==> src/rtl/day01_pkg.sv <==
// -----------------------------------------------------------------------------
// day01_pkg
// Shared definitions for the result transmitter: ASCII constants, the FSM
// state encoding and a digit-to-character helper.
// -----------------------------------------------------------------------------
package day01_pkg;

  localparam logic [7:0] ASCII_ZERO = 8'h30;
  localparam logic [7:0] ASCII_NL   = 8'h0A;

  typedef enum logic [2:0] {
    S_IDLE    = 3'd0,
    S_CONVERT = 3'd1,
    S_SKIP    = 3'd2,
    S_EMIT    = 3'd3,
    S_NL      = 3'd4,
    S_DONE    = 3'd5
  } state_e;

  // Map one BCD digit (0..9) onto its ASCII character.
  function automatic logic [7:0] digit_to_ascii(input logic [3:0] d);
    return ASCII_ZERO + {4'd0, d};
  endfunction

endpackage

==> src/rtl/result_ascii_tx_if.sv <==
// -----------------------------------------------------------------------------
// result_ascii_tx_if
// Bundles the transmitter's control, result and byte-stream signals.
//   master : the transmitter (drives char_out/char_valid/busy/done)
//   slave  : the environment (drives start, results and char_ready)
// -----------------------------------------------------------------------------
interface result_ascii_tx_if #(
  parameter int DATA_WIDTH = 16
);
  import day01_pkg::*;

  logic                  start;
  logic [DATA_WIDTH-1:0] part1_result;
  logic [DATA_WIDTH-1:0] part2_result;
  logic [7:0]            char_out;
  logic                  char_valid;
  logic                  char_ready;
  logic                  busy;
  logic                  done;

  modport master (
    input  start, part1_result, part2_result, char_ready,
    output char_out, char_valid, busy, done
  );

  modport slave (
    output start, part1_result, part2_result, char_ready,
    input  char_out, char_valid, busy, done
  );

endinterface

==> src/rtl/bin2bcd_iter.sv <==
// -----------------------------------------------------------------------------
// bin2bcd_iter
// Iterative double-dabble binary-to-BCD converter, one shift per clock.
//   clk, rst : clock and asynchronous active-high reset
//   load     : latch bin_in and start a conversion (restarts any in progress)
//   bin_in   : unsigned value to convert
//   bcd_out  : N_DIGITS packed BCD digits, digit 0 in the low nibble
//   done     : high during the cycle whose closing edge performs the final
//              shift, so bcd_out is complete right after that edge
// -----------------------------------------------------------------------------
module bin2bcd_iter
  import day01_pkg::*;
#(
  parameter int DATA_WIDTH = 16,
  parameter int N_DIGITS   = 5
) (
  input  logic                    clk,
  input  logic                    rst,
  input  logic                    load,
  input  logic [DATA_WIDTH-1:0]   bin_in,
  output logic [4*N_DIGITS-1:0]   bcd_out,
  output logic                    done
);

  localparam int                CNT_W = $clog2(DATA_WIDTH + 1);
  localparam logic [CNT_W-1:0]  LAST  = CNT_W'(DATA_WIDTH - 1);

  logic [DATA_WIDTH-1:0] bin_q, bin_d;
  logic [4*N_DIGITS-1:0] bcd_q, bcd_d, bcd_adj_s;
  logic [CNT_W-1:0]      cnt_q, cnt_d;
  logic                  run_q, run_d;

  // Add 3 to every digit that is 5 or more, ahead of the shift.
  function automatic logic [4*N_DIGITS-1:0] add3(input logic [4*N_DIGITS-1:0] v);
    logic [4*N_DIGITS-1:0] r;
    r = v;
    for (int i = 0; i < N_DIGITS; i++) begin
      if (v[4*i +: 4] >= 4'd5) r[4*i +: 4] = v[4*i +: 4] + 4'd3;
      else                     r[4*i +: 4] = v[4*i +: 4];
    end
    return r;
  endfunction

  // Next-state for the shift registers and shift counter.
  always_comb begin
    bin_d     = bin_q;
    bcd_d     = bcd_q;
    cnt_d     = cnt_q;
    run_d     = run_q;
    bcd_adj_s = add3(bcd_q);
    if (load) begin
      bin_d = bin_in;
      bcd_d = {(4*N_DIGITS){1'b0}};
      cnt_d = {CNT_W{1'b0}};
      run_d = 1'b1;
    end else if (run_q) begin
      bcd_d = {bcd_adj_s[4*N_DIGITS-2:0], bin_q[DATA_WIDTH-1]};
      bin_d = {bin_q[DATA_WIDTH-2:0], 1'b0};
      cnt_d = cnt_q + CNT_W'(1);
      if (cnt_q == LAST) run_d = 1'b0;
      else               run_d = 1'b1;
    end else begin
      run_d = 1'b0;
    end
  end

  // Converter state registers.
  always_ff @(posedge clk or posedge rst) begin
    if (rst) begin
      bin_q <= {DATA_WIDTH{1'b0}};
      bcd_q <= {(4*N_DIGITS){1'b0}};
      cnt_q <= {CNT_W{1'b0}};
      run_q <= 1'b0;
    end else begin
      bin_q <= bin_d;
      bcd_q <= bcd_d;
      cnt_q <= cnt_d;
      run_q <= run_d;
    end
  end

  assign bcd_out = bcd_q;
  assign done    = run_q & (cnt_q == LAST);

endmodule

==> src/rtl/result_ascii_tx.sv <==
// -----------------------------------------------------------------------------
// result_ascii_tx
// On a rising edge of start, captures two unsigned results and streams them as
// decimal ASCII without leading zeros: part-1 digits, LF, part-2 digits, LF.
//   clk, rst : clock and asynchronous active-high reset
//   bus      : result_ascii_tx_if.master (start, part1/2_result, char_out,
//              char_valid, char_ready, busy, done)
// -----------------------------------------------------------------------------
module result_ascii_tx
  import day01_pkg::*;
#(
  parameter int DATA_WIDTH = 16,
  parameter int N_DIGITS   = 5
) (
  input  logic             clk,
  input  logic             rst,
  result_ascii_tx_if.master bus
);

  localparam int               IDX_W    = (N_DIGITS > 1) ? $clog2(N_DIGITS) : 1;
  localparam logic [IDX_W-1:0] IDX_ZERO = {IDX_W{1'b0}};
  localparam logic [IDX_W-1:0] IDX_TOP  = IDX_W'(N_DIGITS - 1);

  state_e                state_q, state_d;
  logic                  start_q, start_d;
  logic                  sel_q, sel_d;
  logic                  busy_q, busy_d;
  logic                  done_q, done_d;
  logic [7:0]            char_out_q, char_out_d;
  logic                  char_valid_q, char_valid_d;
  logic [IDX_W-1:0]      idx_q, idx_d;
  logic [DATA_WIDTH-1:0] p2_q, p2_d;

  logic                  trig_s, accept_s;
  logic                  conv_load_s, conv_done_s;
  logic [DATA_WIDTH-1:0] conv_val_s;
  logic [4*N_DIGITS-1:0] bcd_s;
  logic [IDX_W-1:0]      idx_m1_s;
  logic [3:0]            digit_s, digit_nxt_s;

  bin2bcd_iter #(
    .DATA_WIDTH (DATA_WIDTH),
    .N_DIGITS   (N_DIGITS)
  ) u_bin2bcd (
    .clk     (clk),
    .rst     (rst),
    .load    (conv_load_s),
    .bin_in  (conv_val_s),
    .bcd_out (bcd_s),
    .done    (conv_done_s)
  );

  // Only a fresh rising edge of the sticky start level, and only when idle.
  assign trig_s      = bus.start & ~start_q & ((state_q == S_IDLE) | (state_q == S_DONE));
  assign accept_s    = char_valid_q & bus.char_ready;
  assign idx_m1_s    = idx_q - IDX_W'(1);
  assign digit_s     = 4'(bcd_s >> {idx_q, 2'b00});
  assign digit_nxt_s = 4'(bcd_s >> {idx_m1_s, 2'b00});
  assign start_d     = bus.start;

  // State register and datapath flops.
  always_ff @(posedge clk or posedge rst) begin
    if (rst) begin
      state_q      <= S_IDLE;
      start_q      <= 1'b0;
      sel_q        <= 1'b0;
      busy_q       <= 1'b0;
      done_q       <= 1'b0;
      char_out_q   <= 8'h00;
      char_valid_q <= 1'b0;
      idx_q        <= IDX_ZERO;
      p2_q         <= {DATA_WIDTH{1'b0}};
    end else begin
      state_q      <= state_d;
      start_q      <= start_d;
      sel_q        <= sel_d;
      busy_q       <= busy_d;
      done_q       <= done_d;
      char_out_q   <= char_out_d;
      char_valid_q <= char_valid_d;
      idx_q        <= idx_d;
      p2_q         <= p2_d;
    end
  end

  // Next-state logic.
  always_comb begin
    state_d = state_q;
    case (state_q)
      S_IDLE, S_DONE: begin
        if (trig_s) state_d = S_CONVERT;
        else        state_d = state_q;
      end
      S_CONVERT: begin
        if (conv_done_s) state_d = S_SKIP;
        else             state_d = S_CONVERT;
      end
      S_SKIP: begin
        if ((digit_s == 4'd0) && (idx_q != IDX_ZERO)) state_d = S_SKIP;
        else                                          state_d = S_EMIT;
      end
      S_EMIT: begin
        if (accept_s && (idx_q == IDX_ZERO)) state_d = S_NL;
        else                                 state_d = S_EMIT;
      end
      S_NL: begin
        if (accept_s) begin
          if (sel_q) state_d = S_DONE;
          else       state_d = S_CONVERT;
        end else begin
          state_d = S_NL;
        end
      end
      default: state_d = S_IDLE;
    endcase
  end

  // Output and datapath next values.
  always_comb begin
    sel_d        = sel_q;
    busy_d       = busy_q;
    done_d       = done_q;
    char_out_d   = char_out_q;
    char_valid_d = char_valid_q;
    idx_d        = idx_q;
    p2_d         = p2_q;
    conv_load_s  = 1'b0;
    conv_val_s   = bus.part1_result;
    case (state_q)
      S_IDLE, S_DONE: begin
        // Part 1 goes straight into the converter; part 2 is held for later.
        if (trig_s) begin
          sel_d       = 1'b0;
          busy_d      = 1'b1;
          done_d      = 1'b0;
          p2_d        = bus.part2_result;
          conv_load_s = 1'b1;
          conv_val_s  = bus.part1_result;
        end else begin
          busy_d = busy_q;
        end
      end
      S_CONVERT: begin
        if (conv_done_s) idx_d = IDX_TOP;
        else             idx_d = idx_q;
      end
      S_SKIP: begin
        if ((digit_s == 4'd0) && (idx_q != IDX_ZERO)) begin
          idx_d = idx_m1_s;
        end else begin
          char_out_d   = digit_to_ascii(digit_s);
          char_valid_d = 1'b1;
        end
      end
      S_EMIT: begin
        if (accept_s) begin
          if (idx_q != IDX_ZERO) begin
            idx_d      = idx_m1_s;
            char_out_d = digit_to_ascii(digit_nxt_s);
          end else begin
            char_out_d = ASCII_NL;
          end
        end else begin
          char_out_d = char_out_q;
        end
      end
      S_NL: begin
        if (accept_s) begin
          char_valid_d = 1'b0;
          if (!sel_q) begin
            sel_d       = 1'b1;
            conv_load_s = 1'b1;
            conv_val_s  = p2_q;
          end else begin
            busy_d = 1'b0;
            done_d = 1'b1;
          end
        end else begin
          char_valid_d = char_valid_q;
        end
      end
      default: begin
        char_valid_d = 1'b0;
      end
    endcase
  end

  assign bus.char_out   = char_out_q;
  assign bus.char_valid = char_valid_q;
  assign bus.busy       = busy_q;
  assign bus.done       = done_q;

endmodule

==> src/flat_wrapper.sv <==
// flat-port wrapper written by rule: the top's interface ports become plain ports
module result_ascii_tx_flat import day01_pkg::*;
#(
  parameter int DATA_WIDTH = 16,
  parameter int N_DIGITS   = 5
)
  (clk, rst, bus_start, bus_part1_result, bus_part2_result, bus_char_ready, bus_char_out, bus_char_valid, bus_busy, bus_done);
  result_ascii_tx_if #(.DATA_WIDTH(DATA_WIDTH)) bus_i ();
  input  logic clk;
  input  logic rst;
  input wire logic [$bits(bus_i.start)-1:0] bus_start;
  input wire logic [$bits(bus_i.part1_result)-1:0] bus_part1_result;
  input wire logic [$bits(bus_i.part2_result)-1:0] bus_part2_result;
  input wire logic [$bits(bus_i.char_ready)-1:0] bus_char_ready;
  output wire logic [$bits(bus_i.char_out)-1:0] bus_char_out;
  output wire logic [$bits(bus_i.char_valid)-1:0] bus_char_valid;
  output wire logic [$bits(bus_i.busy)-1:0] bus_busy;
  output wire logic [$bits(bus_i.done)-1:0] bus_done;
  assign bus_i.start = bus_start;
  assign bus_i.part1_result = bus_part1_result;
  assign bus_i.part2_result = bus_part2_result;
  assign bus_i.char_ready = bus_char_ready;
  assign bus_char_out = bus_i.char_out;
  assign bus_char_valid = bus_i.char_valid;
  assign bus_busy = bus_i.busy;
  assign bus_done = bus_i.done;
  result_ascii_tx #(.DATA_WIDTH(DATA_WIDTH), .N_DIGITS(N_DIGITS)) u_core (.clk(clk), .rst(rst), .bus(bus_i));
endmodule
==> config.mk <==
export PLATFORM = ihp-sg13g2
export DESIGN_NAME = result_ascii_tx_flat
export DESIGN_NICKNAME = d
export VERILOG_FILES = /design/src/rtl/day01_pkg.sv /design/src/rtl/result_ascii_tx_if.sv /design/src/rtl/bin2bcd_iter.sv /design/src/rtl/result_ascii_tx.sv /design/src/flat_wrapper.sv
export SDC_FILE = /design/constraint.sdc
export NUM_CORES = 1
export LEC_CHECK = 0
export ABC_AREA = 1
export BUFFER_PORTS_ARGS = -buffer_cell sg13g2_buf_2
export CORE_UTILIZATION = 55
export DETAILED_ROUTE_END_ITERATION = 6
export PLACE_DENSITY = 0.79
export SKIP_LAST_GASP = 1
export SLEW_MARGIN = 10
export SYNTH_ARGS = -nofsm -noshare
export SYNTH_HDL_FRONTEND = slang
export SYNTH_SLANG_ARGS = --single-unit
export TNS_END_PERCENT = 100
==> constraint.sdc <==
create_clock -name clk -period 1.83 [get_ports clk]
set_clock_uncertainty 0.1 [all_clocks]
set_input_delay 0.0915 -clock clk [delete_from_list [all_inputs] [get_ports clk]]
set_output_delay 0.0915 -clock clk [all_outputs]
set_load 0.05 [all_outputs]
==> ihp-sg13g2_excerpts/config.mk <==
# Some lines of ihp-sg13g2/config.mk
# The design's config.mk overrides what is set with ?=.
export DONT_USE_CELLS += \
sg13g2_lgcp_1 \
sg13g2_sighold \
sg13g2_slgcp_1 \
sg13g2_dfrbp_2
export MIN_ROUTING_LAYER    ?= Metal2
export MAX_ROUTING_LAYER    ?= Metal5
==> ihp-sg13g2_excerpts/tech.lef <==
# Some lines of ihp-sg13g2/lef/sg13g2_tech.lef
LAYER Metal1
  TYPE ROUTING ;
  DIRECTION HORIZONTAL ;
  PITCH 0.42 ;
  WIDTH 0.16 ;
END Metal1
LAYER Metal2
  TYPE ROUTING ;
  DIRECTION VERTICAL ;
  PITCH 0.48 ;
  WIDTH 0.20 ;
END Metal2
LAYER Metal3
  TYPE ROUTING ;
  DIRECTION HORIZONTAL ;
  PITCH 0.42 ;
  WIDTH 0.20 ;
END Metal3
LAYER Metal4
  TYPE ROUTING ;
  DIRECTION VERTICAL ;
  PITCH 0.48 ;
  WIDTH 0.20 ;
END Metal4
LAYER Metal5
  TYPE ROUTING ;
  DIRECTION HORIZONTAL ;
  PITCH 0.42 ;
  WIDTH 0.20 ;
END Metal5
# Some lines of ihp-sg13g2/lef/sg13g2_stdcell.lef
SITE CoreSite
  CLASS CORE ;
  SIZE 0.48 BY 3.78 ;
END CoreSite
==> ihp-sg13g2_excerpts/setRC.tcl <==
# Some lines of ihp-sg13g2/setRC.tcl
# Resistance in kohm and capacitance in pF, per um of wire. Final timing uses extracted values instead.
set_layer_rc -layer Metal2 -resistance 2.53519E-03 -capacitance 1.69121E-04
set_layer_rc -layer Metal3 -resistance 1.54329E-03 -capacitance 1.82832E-04
set_layer_rc -layer Metal4 -resistance 6.31424E-04 -capacitance 1.66454E-04
set_layer_rc -layer Metal5 -resistance 6.84051E-04 -capacitance 8.57431E-05
set_wire_rc -signal -resistance 2.07259E-03 -capacitance 1.73072E-04
set_wire_rc -clock -resistance 2.48603E-03 -capacitance 1.44812E-04
==> ihp-sg13g2_excerpts/cells.lib <==
/* Parts of the Liberty data used for synthesis and timing (excerpt, values as in the source).
   Cells: for some kinds of gate, the type with the most instances after synthesis. Some cells of
   the worst setup path after layout are included. Some of that path's arcs have their delay table,
   with only the index points near the path's slews and loads. Of an arc's conditions, only those
   that set its delay on the path are kept. Further tables are examples, with their first few index
   points only. Everything else is left out. */
/* ihp-sg13g2/lib/sg13g2_stdcell_typ_1p20V_25C.lib */
library (sg13g2_stdcell_typ_1p20V_25C) {
  delay_model : table_lookup;
  capacitive_load_unit (1,pf);
  leakage_power_unit : "1pW";
  time_unit : "1ns";
  voltage_unit : "1V";
  nom_temperature : 25;
  nom_voltage : 1.2;
  operating_conditions (sg13g2_stdcell_typ_1p20V_25C) {
    process : 1;
    temperature : 25;
    voltage : 1.2;
  }
  lu_table_template (TIMING_DELAY_7x7ds1) {
    variable_1 : input_net_transition;
    variable_2 : total_output_net_capacitance;
  }
  power_lut_template (passive_POWER_7x1ds1) {
    variable_1 : input_transition_time;
  }
  cell (sg13g2_a21oi_1) {
    area : 9.072;
    pin (Y) {
      direction : "output";
      function : "!((A1*A2)+B1)";
      max_capacitance : 0.3;
      timing () {
        related_pin : "B1";
        timing_sense : negative_unate;
        timing_type : combinational;
        when : "(A1 * !A2)";
        cell_fall (TIMING_DELAY_7x7ds1) {
          index_1 ("0.0186, 0.0966");
          index_2 ("0.001, 0.0234");
          values ( \
            "0.0222611, 0.0743531", \
            "0.0440485, 0.120523" \
          );
        }
      }
    }
    pin (A1) {
      direction : "input";
      capacitance : 0.00301392;
      rise_capacitance : 0.00298592;
      fall_capacitance : 0.00304192;
    }
    pin (A2) {
      direction : "input";
      capacitance : 0.00304949;
      rise_capacitance : 0.00309582;
      fall_capacitance : 0.00300316;
    }
    pin (B1) {
      direction : "input";
      capacitance : 0.00287829;
      rise_capacitance : 0.0029488;
      fall_capacitance : 0.00280779;
    }
  }
  cell (sg13g2_buf_1) {
    area : 7.2576;
    pin (X) {
      direction : "output";
      function : "A";
      max_capacitance : 0.3;
      timing () {
        related_pin : "A";
        timing_sense : positive_unate;
        timing_type : combinational;
        cell_rise (TIMING_DELAY_7x7ds1) {
          index_1 ("0.0186, 0.0966");
          index_2 ("0.001, 0.0234, 0.039, 0.0648");
          values ( \
            "0.0497009, 0.115315, 0.158891, 0.230819", \
            "0.0829743, 0.149228, 0.192875, 0.26469" \
          );
        }
      }
    }
    pin (A) {
      direction : "input";
      capacitance : 0.00226339;
      rise_capacitance : 0.00229273;
      fall_capacitance : 0.00223405;
    }
  }
  cell (sg13g2_dfrbpq_1) {
    area : 48.9888;
    cell_leakage_power : 510.516;
    pin (Q) {
      direction : "output";
      function : "IQ";
      max_capacitance : 0.3;
    }
    pin (CLK) {
      direction : "input";
      capacitance : 0.00276968;
      rise_capacitance : 0.00296935;
      fall_capacitance : 0.00253673;
      internal_power () {
        rise_power (passive_POWER_7x1ds1) {
          index_1 ("0.0186, 0.0966");
          values ( \
            "0.0110468, 0.0106605" \
          );
        }
      }
    }
    pin (D) {
      direction : "input";
      capacitance : 0.00141962;
      rise_capacitance : 0.00140953;
      fall_capacitance : 0.00142972;
    }
    pin (RESET_B) {
      direction : "input";
      capacitance : 0.00508666;
      rise_capacitance : 0.00509659;
      fall_capacitance : 0.00507838;
    }
    ff (IQ,IQN) {
      clear : "RESET_B'";
      clocked_on : "CLK";
      next_state : "D";
    }
  }
  cell (sg13g2_nand2_1) {
    area : 7.2576;
    cell_leakage_power : 81.2456;
    pin (Y) {
      direction : "output";
      function : "!(A*B)";
      max_capacitance : 0.3;
    }
    pin (A) {
      direction : "input";
      capacitance : 0.00288593;
      rise_capacitance : 0.00292764;
      fall_capacitance : 0.00284422;
    }
    pin (B) {
      direction : "input";
      capacitance : 0.00297812;
      rise_capacitance : 0.00309603;
      fall_capacitance : 0.0028602;
    }
  }
  cell (sg13g2_nand3_1) {
    area : 9.072;
    pin (Y) {
      direction : "output";
      function : "!(A*B*C)";
      max_capacitance : 0.3;
      timing () {
        related_pin : "A";
        timing_sense : negative_unate;
        timing_type : combinational;
        cell_fall (TIMING_DELAY_7x7ds1) {
          index_1 ("0.0186, 0.0966, 0.174");
          index_2 ("0.001, 0.0234");
          values ( \
            "0.0439296, 0.180243", \
            "0.0694206, 0.217081", \
            "0.0856332, 0.252329" \
          );
        }
      }
    }
    pin (A) {
      direction : "input";
      capacitance : 0.00287977;
      rise_capacitance : 0.00291574;
      fall_capacitance : 0.0028438;
    }
    pin (B) {
      direction : "input";
      capacitance : 0.00300949;
      rise_capacitance : 0.00311491;
      fall_capacitance : 0.00290407;
    }
    pin (C) {
      direction : "input";
      capacitance : 0.00297917;
      rise_capacitance : 0.00310025;
      fall_capacitance : 0.00285809;
    }
  }
  cell (sg13g2_nor2_1) {
    area : 7.2576;
    pin (Y) {
      direction : "output";
      function : "!(A+B)";
      max_capacitance : 0.3;
      timing () {
        related_pin : "A";
        timing_sense : negative_unate;
        timing_type : combinational;
        cell_rise (TIMING_DELAY_7x7ds1) {
          index_1 ("0.0966, 0.174");
          index_2 ("0.001, 0.0234, 0.039, 0.0648");
          values ( \
            "0.0656106, 0.20404, 0.294121, 0.442904", \
            "0.078468, 0.231196, 0.322426, 0.471306" \
          );
        }
      }
    }
    pin (A) {
      direction : "input";
      capacitance : 0.00304068;
      rise_capacitance : 0.00301218;
      fall_capacitance : 0.00306918;
    }
    pin (B) {
      direction : "input";
      capacitance : 0.00291906;
      rise_capacitance : 0.00299277;
      fall_capacitance : 0.00284534;
    }
  }
  cell (sg13g2_o21ai_1) {
    area : 9.072;
    cell_leakage_power : 126.64;
    pin (Y) {
      direction : "output";
      function : "!((A1+A2)*B1)";
      max_capacitance : 0.3;
    }
    pin (A1) {
      direction : "input";
      capacitance : 0.00337155;
      rise_capacitance : 0.00346418;
      fall_capacitance : 0.00327892;
    }
    pin (A2) {
      direction : "input";
      capacitance : 0.0033406;
      rise_capacitance : 0.00352754;
      fall_capacitance : 0.00315366;
    }
    pin (B1) {
      direction : "input";
      capacitance : 0.00320963;
      rise_capacitance : 0.00329962;
      fall_capacitance : 0.00311964;
    }
  }
}
## Yosys cells after proc, flatten, opt, wreduce, memory -nomap -nowiden

Cells that the tools add are included.

| cells by class | value |
|---|---|
| multiplexer cells | 50 |
| $lt $le $gt $ge | 5 |
| divide/modulo/power cells | 0 |
| bitwise gates (word level) | 7 |
| reduce and logical (&&, ||, !) cells | 18 |
| eq/ne operators | 14 |
| multipliers | 0 |
| add/subtract/negate cells | 9 |
| shift-type cells | 2 |

Operator list:

| cell | count |
|---|---|
| 2-to-1 mux 16 bit | 5 |
| 2-to-1 mux 20 bit | 2 |
| right shift 20 x 5 -> 4 bit | 2 |
| 2-to-1 mux 3 bit | 9 |
| 2-to-1 mux 8 bit | 3 |
| greater-or-equal comparator 4 x 3 -> 1 bit (second input constant) | 5 |
| adder 4 x 2 -> 4 bit (second input constant) | 4 |
| 2-to-1 mux 1 bit | 16 |
| 2-to-1 mux 4 bit | 4 |
| case mux 8 bit (2 select lines) | 1 |
| case mux 3 bit (5 select lines) | 1 |
| adder 6 x 4 -> 7 bit (first input constant) | 2 |
| inequality test 2 x 1 -> 1 bit (second input constant) | 7 |
| 2-to-1 mux 5 bit | 2 |
| case mux 3 bit (3 select lines) | 1 |
| AND reduction 3 bit | 3 |
| case mux 1 bit (2 select lines) | 4 |
| equality test 3 x 2 -> 1 bit (second input constant) | 2 |
| equality test 3 bit (second input constant) | 2 |
| logical NOT 3 bit | 2 |
| nonzero test 2 bit | 3 |
| nonzero test 3 bit | 2 |
| adder 5 x 1 -> 5 bit (second input constant) | 1 |
| equality test 5 x 4 -> 1 bit (second input constant) | 1 |
| 16 further kinds | 21 |

| word-level totals | value |
|---|---|
| latch bits | 0 |
| memory bits (read-only) | 0 |
| bits in writable memories | 0 |
| register bits | 77 |
| memories | 0 |
| input port bits | 36 |
| output and inout bits | 11 |
| logic and storage cells | 118 |

## Logic depth before layout (Yosys ltp)

| depth | value |
|---|---|
| depth in word-level cells | 6 |
| depth in mapped cells | 13 |
| gate-level depth less buffers | 12 |

## Cells and area by module

A second synthesis with hierarchy kept.

| second synthesis, totals | value |
|---|---|
| cells, all modules | 513 |
| area, all modules | 7480.2 um^2 |

By module, submodules not included:

| module | times used | area an instance (um^2) | cells an instance | seq. area each (um^2) |
|---|---|---|---|---|
| bin2bcd_iter | 1 | 3846.0 | 239 | 2057.5 |
| result_ascii_tx | 1 | 3634.1 | 274 | 1567.6 |

## Worst setup path before layout

No wires, ideal clock.

| path | value |
|---|---|
| path type | reg-to-reg |
| start | reg u_core.char_valid_q (netlist: u_core.bus.char_valid) |
| end | reg u_core.u_bin2bcd.bin_q[10] |
| required time | 1.602 ns |
| period minus slack after synthesis | 1.342 ns |
| path slack | 0.488 ns |
| setup time | 0.128 ns |
| buffers on the path | 2 |
| stages on the path, launching flop included | 12 |
| data arrival time | 1.115 ns |
| cells stage by stage | dfrbpq_1 nand2_1 nor2_1 nand2_2 inv_2 nor2_2 nand2_1 buf_4 inv_4 buf_8 nand2_1 nand3_1 |

| on the way | value |
|---|---|
| cells in the longest elaborated chain, start to end | 4 |
| elaborated cells on any way between the ends | 7 |
| classes of those cells | 5 x mux; 1 x bitwise; 1 x reduce/logical |

Ends and longest elaborated chain:

| element | RTL line | source |
|---|---|---|
| start: declaration | result_ascii_tx.sv:30 | `logic char_valid_q, char_valid_d;` |
| start signal: assignment | result_ascii_tx.sv:80 | `char_valid_q <= char_valid_d;` |
| bitwise AND 1 bit * | result_ascii_tx.sv:55 | `assign accept_s = char_valid_q & bus.char_ready;` |
| 2-to-1 mux 1 bit / 2-to-1 mux 16 bit (equally long branches) | result_ascii_tx.sv:168 | `if (accept_s) begin` |
| case mux 1 bit (2 select lines) / 2-to-1 mux 16 bit (equally long branches) | n/a |  |
| 2-to-1 mux 16 bit / nonzero test 2 bit (equally long branches) | n/a |  |
| end signal: assignment | bin2bcd_iter.sv:70 | `bin_q <= {DATA_WIDTH{1'b0}};` |
| end signal: assignment | bin2bcd_iter.sv:75 | `bin_q <= bin_d;` |
| end: declaration | bin2bcd_iter.sv:28 | `logic [DATA_WIDTH-1:0] bin_q, bin_d;` |

Mark *: on every way between the ends. The rest lies on a longest branch, timed or not.
A chain may end at the register's enable or synchronous reset.

## Worst setup path in the final report

| path | value |
|---|---|
| start | reg u_core.idx_q[1] |
| end | reg u_core.char_out_q[2] (netlist: u_core.bus.char_out[2]) |

| on the way | value |
|---|---|
| cells in the longest elaborated chain, start to end | 6 |
| elaborated cells on any way between the ends | 14 |
| classes of those cells | 3 x add/sub; 1 x eq/ne; 2 x shift; 4 x mux; 4 x reduce/logical |

Ends and longest elaborated chain:

| element | RTL line | source |
|---|---|---|
| start: declaration | result_ascii_tx.sv:31 | `logic [IDX_W-1:0] idx_q, idx_d;` |
| start signal: assignment | result_ascii_tx.sv:81 | `idx_q <= idx_d;` |
| subtractor 3 x 1 -> 3 bit | result_ascii_tx.sv:56 | `assign idx_m1_s = idx_q - IDX_W'(1);` |
| right shift 20 x 5 -> 4 bit | result_ascii_tx.sv:58 | `assign digit_nxt_s = 4'(bcd_s >> {idx_m1_s, 2'b00});` |
| adder 6 x 4 -> 7 bit | day01_pkg.sv:22 | `return ASCII_ZERO + {4'd0, d};` |
| 2-to-1 mux 8 bit | result_ascii_tx.sv:157 | `if (idx_q != IDX_ZERO) begin` |
| 2-to-1 mux 8 bit | result_ascii_tx.sv:156 | `if (accept_s) begin` |
| case mux 8 bit (2 select lines) | result_ascii_tx.sv:129 | `case (state_q)` |
| end signal: assignment | result_ascii_tx.sv:79 | `char_out_q <= char_out_d;` |
| end: declaration | result_ascii_tx.sv:29 | `logic [7:0] char_out_q, char_out_d;` |

Several ways; a longest one is shown, not always the timed one. The select of a mux whose other input is x is not followed.

## The excerpt's cells in the synthesized netlist

Cells by type:

| cell type | count | area (um^2) |
|---|---|---|
| nand2_1 | 101 | 733.0 |
| dfrbpq_1 | 74 | 3625.2 |
| o21ai_1 | 52 | 471.7 |
| nor2_1 | 32 | 232.2 |
| nand3_1 | 27 | 244.9 |
| a21oi_1 | 23 | 208.7 |
| buf_1 | 8 | 58.1 |
| types not in the excerpt (19) | 160 | 1697.3 |
| total | 477 | 7271.1 |

## Cell delays on the worst setup path of the routed design

Extracted parasitics: loads include the wires, and delays are computed at the effective capacitance, not at the whole load.

| launch | value |
|---|---|
| path type | reg-to-reg |
| launch clock arrival | 0.3387 ns |

Arc by arc:

| cell type | arc | edges | input wire delay (ns) | slew at the input (ns) | fanout | load capacitance (pF) | cell delay (ns) |
|---|---|---|---|---|---|---|---|
| dfrbpq_1 | CLK->Q | rise->fall | 0.0000 | 0.0334 | 8 | 0.0356 | 0.2429 |
| nor2_1 | A->Y | fall->rise | 0.0006 | 0.1142 | 6 | 0.0309 | 0.2535 |
| buf_2 | A->X | rise->rise | 0.0001 | 0.2665 | 6 | 0.0268 | 0.1807 |
| nand3_1 | A->Y | rise->fall | 0.0003 | 0.0702 | 1 | 0.0039 | 0.0792 |
| o21ai_1 | B1->Y | fall->rise | 0.0000 | 0.0700 | 1 | 0.0040 | 0.0541 |
| a21oi_1 | B1->Y | rise->fall | 0.0000 | 0.0869 | 2 | 0.0103 | 0.0717 |
| nand3_1 | C->Y | fall->rise | 0.0002 | 0.0881 | 2 | 0.0104 | 0.0906 |
| nand2_2 | A->Y | rise->fall | 0.0000 | 0.0705 | 7 | 0.0302 | 0.1143 |
| nand2_2 | A->Y | fall->rise | 0.0004 | 0.1070 | 2 | 0.0065 | 0.0515 |
| buf_1 | A->X | rise->rise | 0.0000 | 0.0398 | 8 | 0.0318 | 0.1478 |
| nand2b_1 | B->Y | rise->fall | 0.0001 | 0.1352 | 1 | 0.0040 | 0.0838 |
| o21ai_1 | B1->Y | fall->rise | 0.0000 | 0.0490 | 1 | 0.0055 | 0.0525 |

| end of the path | value |
|---|---|
| data arrival time | 1.7632 ns |
| required time | 1.9311 ns |
| path slack | 0.1679 ns |

==> impl_summary.md <==
Outcome
The flow ran to the end, but the final reports show violations. The final reports fail on fanout limit.

Worst hold path
The path class of the tightest hold or removal check is input pin to flip-flop. The count of cells along the worst hold path is 2. The endpoint with the worst hold slack is u_core.start_q$_DFF_PP0_. The startpoint identified for the worst hold timing path is bus_start.

CTS
The clock drives 74 sinks. The tree is rooted in a sg13g2_buf_4. The clock tree from TritonCTS is done.

The TritonCTS buffer count is 17. The clock transition at the registers of the reported paths is 30 ps. The number of setup buffers added after CTS is 0.

For the worst-skew pair, the clock arrives at the later sink with an insertion delay of 340 ps. CTS built an H-tree with a depth of 4. The largest buffer count on any clock path is 2.

Timing
The final critical path takes up 90.8% of the cycle. The headroom to the max-slew limit is 89.4%. For this run, the top clock speed supported by timing is 602 MHz. The minimum period implied by the final worst setup slack is 1660 ps. The max-fanout violation count is 1. The hold violation count in the final report is 0. The final max-slew violation count is 0. The setup TNS is 0 ps. The minimum setup slack in the final design is 168 ps. Setup repair after global routing left no endpoint under its margin. The worst-margin pin slew is 266 ps. Setup violations remaining at the end of the flow were counted as 0.

Route
The routed layout has 3,604 vias. The violation count after the first detailed-route iteration is 232. Once detail routing completed, the nets flagged for antenna violations numbered 0.

The routed design has 13,600 um of wire. The via-per-instance ratio is 6.02. The routed wire length per instance is 22.8 um.

The number of DRC violations after detailed routing is 0. The pre-antenna-repair detailed-routing pass consisted of 4 iterations.

Layout
The filler cells instantiated in the layout total 652. The cell area after layout is 0.00867 sq mm. The final antenna diode count is 0. The number of nets in the finished design is 631. The sequential cell area is 0.00363 sq mm. The fraction of the core area covered by cells at the end of the flow is 66.6%.

In the final layout, the multi-input gates occupy 0.00299 sq mm. Relative to the synthesized area, the layout overhead comes to 19.2%. The ratio of cells with drive above 1 in the final layout is 14.9%.

The finished layout holds 599 standard cells, fillers aside.

Setup path
The worst reg2reg path endpoint is u_core.bus.char_out[2]$_DFFE_PP0P_. The type of destination of the critical path is a flip-flop. The cell type of the slowest stage on the worst timing path is sg13g2_nor2_1. The kind of critical path is flip-flop to flip-flop. The launch instance of the worst register-to-register path is u_core.idx_q[1]$_DFFE_PP0P_. The critical path goes through nor2_1 -> buf_2 -> nand3_1 -> o21ai_1 -> a21oi_1 -> nand3_1 -> nand2_2 -> nand2_2 -> buf_1 -> nand2b_1 -> o21ai_1. The worst setup path is launched from a flip-flop.

Measured in cells, the most critical reg-to-reg path has a length of 11. The data required time at the worst endpoint is 1930 ps. The data arrival time of the critical path is 1760 ps. The worst register-to-register path has a setup slack of 170 ps.

Along the worst path, the maximum fanout reaches 8. The longest individual stage delay on the worst path is 250 ps.

Logic synthesis
In this run the cell area of the synthesized design comes to 0.00727 sq mm. The most area-hungry cell type in the Yosys netlist is sg13g2_dfrbpq_1. The sequential area share after synthesis is 49.9%. In this run the mean area of a mapped cell was 15.2 sq um. The cell count after synthesis came out at 477. Summing the areas of all and, or, nand and nor instances in the mapped netlist gives 21.4% of the synthesized area. For this run, the number of Yosys warnings is 1. After Yosys synthesis, XOR and XNOR cells account for 1.20% of the synthesized area.

By area, the combinational part of the netlist is dominated by simple AND/OR/NAND/NOR gates. The synthesized netlist devotes 14.8% of its cell area to compound gates. The portion of synthesized area spent on multiplexers is 3.74%. The number of different library cells used by synthesis comes to 26.

The synthesis-stage register bit count is 74. By area the synthesized netlist is led by sg13g2_dfrbpq_1, sg13g2_nand2_1, sg13g2_o21ai_1. The area fraction of the dominant cell type after synthesis is 49.9%.

GRT
The via count of the first global-routing pass is 3,653. The maximum number of pins on one net before global-route repair is 17. The initial antenna violation count is 0.

The overflow left after global routing is 0. The global-route wire length before repair is 22,300 um. The global-route usage over all layers is 8.77%.

Placement
At the end of routability-driven placement, the weighted congestion stood at 0.519. Detailed placement ended at an HPWL of 9990 um. The count of buffers from port buffering is 44. After detailed placement, the total cell area comes to 0.00767 sq mm.

Including well taps, the total number of placed cells is 541. The worst slack at placement is 190 ps.

Floorplanning
The die covers 0.0225 sq mm. The die width is 150 um. Row generation in the floorplan step produced 30 rows. 47 I/O pins were placed. In this run the vertical extent of the chip is 150 um. The count of inserted tapcells is 0.

The initial core utilization is 55.9%. In this run the standard cell core region covers 0.0130 sq mm.

Power and ir drop
Dividing total power by cell area gives a power density of 833 mW/mm^2. The leakage power figure is 326 nW. The peak ir drop on the vdd network is 10,300 uV.

Flow run
Max-cap violations in this run came to 0.
sequential cells by signal (all words and copies together), names as in the netlist:
signal,flops
u_core.start_q,1
u_core.u_bin2bcd.bin_q,16
u_core.bus.char_valid,1
u_core.u_bin2bcd.bcd_out,20
u_core.p2_q,16
u_core.idx_q,3
u_core.sel_q,1
u_core.u_bin2bcd.cnt_q,5
u_core.bus.char_out,5
u_core.bus.busy,1
u_core.bus.done,1
u_core.state_q,3
u_core.u_bin2bcd.run_q,1
cells by family (layout without fill, tap and decap cells):
family / Yosys count / count (layout)
compound gates: 110 / 110
xor+xnor: 6 / 6
buf+inv: 77 / 198
flops: 74 / 74
mux: 15 / 15
other cells: 1 / 2
simple gates: 194 / 194
stage by stage:
| step | total power [mW] | hold slack [ps] |
|---|---|---|
| after detailed placement | 6.07 | 92.2 |
| final | 7.22 | 128 |
| after global routing | 7.68 | 91.4 |
| after floorplan | 5.60 | 23.7 |
| after global placement | 5.96 | 91.7 |
| after CTS | 7.23 | 116 |
cells in the final DEF, fill, tap and decap left out, drive strengths merged:
master and count:
a21o 9, a21oi 23, a22oi 26, and2 3
buf 101, dfrbpq 74, dlygate4sd3 35, inv 62
mux2 15, nand2 107, nand2b 3, nand3 27
nand4 4, nor2 39, nor2b 3, nor3 8
o21ai 52, tielo 2, xnor2 6
area by class of cell:
cell class / count / share of cell area, %
Clock buffer: 17 / 4.52
Clock inverter: 6 / 0.377
Inverter: 56 / 3.89
Multi-Input combinational cell: 325 / 34.5
Sequential cell: 74 / 41.8
Tie cell: 2 / 0.167
Timing Repair Buffer: 119 / 14.7
report_power, final:
part	internal [mW]	switching, mW
sequential	3.26	0.328
combinational	0.983	1.55
clock	0.669	0.432
total	4.91	2.31
critical path: cells and delay by family, from the launching register on:
| kind | cells | cell delay [ps] |
|---|---|---|
| AOI/OAI and AO/OA | 3 | 170 |
| DFF | 1 | 240 |
| and+or+nand+nor | 6 | 660 |
| buffers and inverters | 2 | 330 |
how the worst max path moves through the flow:
stage                           startpoint                                 end
6_report       u_core.idx_q[1]$_DFFE_PP0P_  u_core.bus.char_out[2]$_DFFE_PP0P_
5_1_grt        u_core.idx_q[1]$_DFFE_PP0P_  u_core.bus.char_out[0]$_DFFE_PP0P_
4_1_cts        u_core.idx_q[0]$_DFFE_PP0P_  u_core.bus.char_out[2]$_DFFE_PP0P_
3_5_place_dp   u_core.idx_q[0]$_DFFE_PP0P_  u_core.bus.char_out[2]$_DFFE_PP0P_
3_3_place_gp   u_core.idx_q[1]$_DFFE_PP0P_  u_core.bus.char_out[2]$_DFFE_PP0P_
2_1_floorplan                          rst         u_core.bus.busy$_DFFE_PP0P_
what timing repair did:
item,in CTS,in global routing
endpoints found under the hold margin,38,0
endpoints found under the setup margin,0,1
hold buffers,35,0
gates resized for setup,0,1
per-layer routing:
metal | GRT usage (%) | wire length (um)
Metal2 | 22.8 | 7230
Metal3 | 13.3 | 5890
Metal4 | 0 | 523
Metal5 | 0 | 0
synthesized netlist by cell type:
cell type,count
sg13g2_xnor2_1,6
sg13g2_inv_4,4
sg13g2_a21o_1,9
sg13g2_nand2b_1,3
sg13g2_nor3_2,1
sg13g2_nor2_1,32
sg13g2_buf_4,3
sg13g2_a22oi_1,26
sg13g2_nor2b_1,3
sg13g2_nand2_2,6
sg13g2_buf_1,8
sg13g2_dfrbpq_1,74
sg13g2_nand2_1,101
sg13g2_nand3_1,27
sg13g2_nand4_1,4
sg13g2_and2_1,3
sg13g2_o21ai_1,52
sg13g2_inv_2,6
sg13g2_mux2_1,15
sg13g2_inv_1,46
sg13g2_nor2_2,7
sg13g2_a21oi_1,23
sg13g2_buf_2,2
sg13g2_buf_8,8
sg13g2_nor3_1,7
sg13g2_tielo,1
No activity file was read; power rests on OpenSTA's default activity.
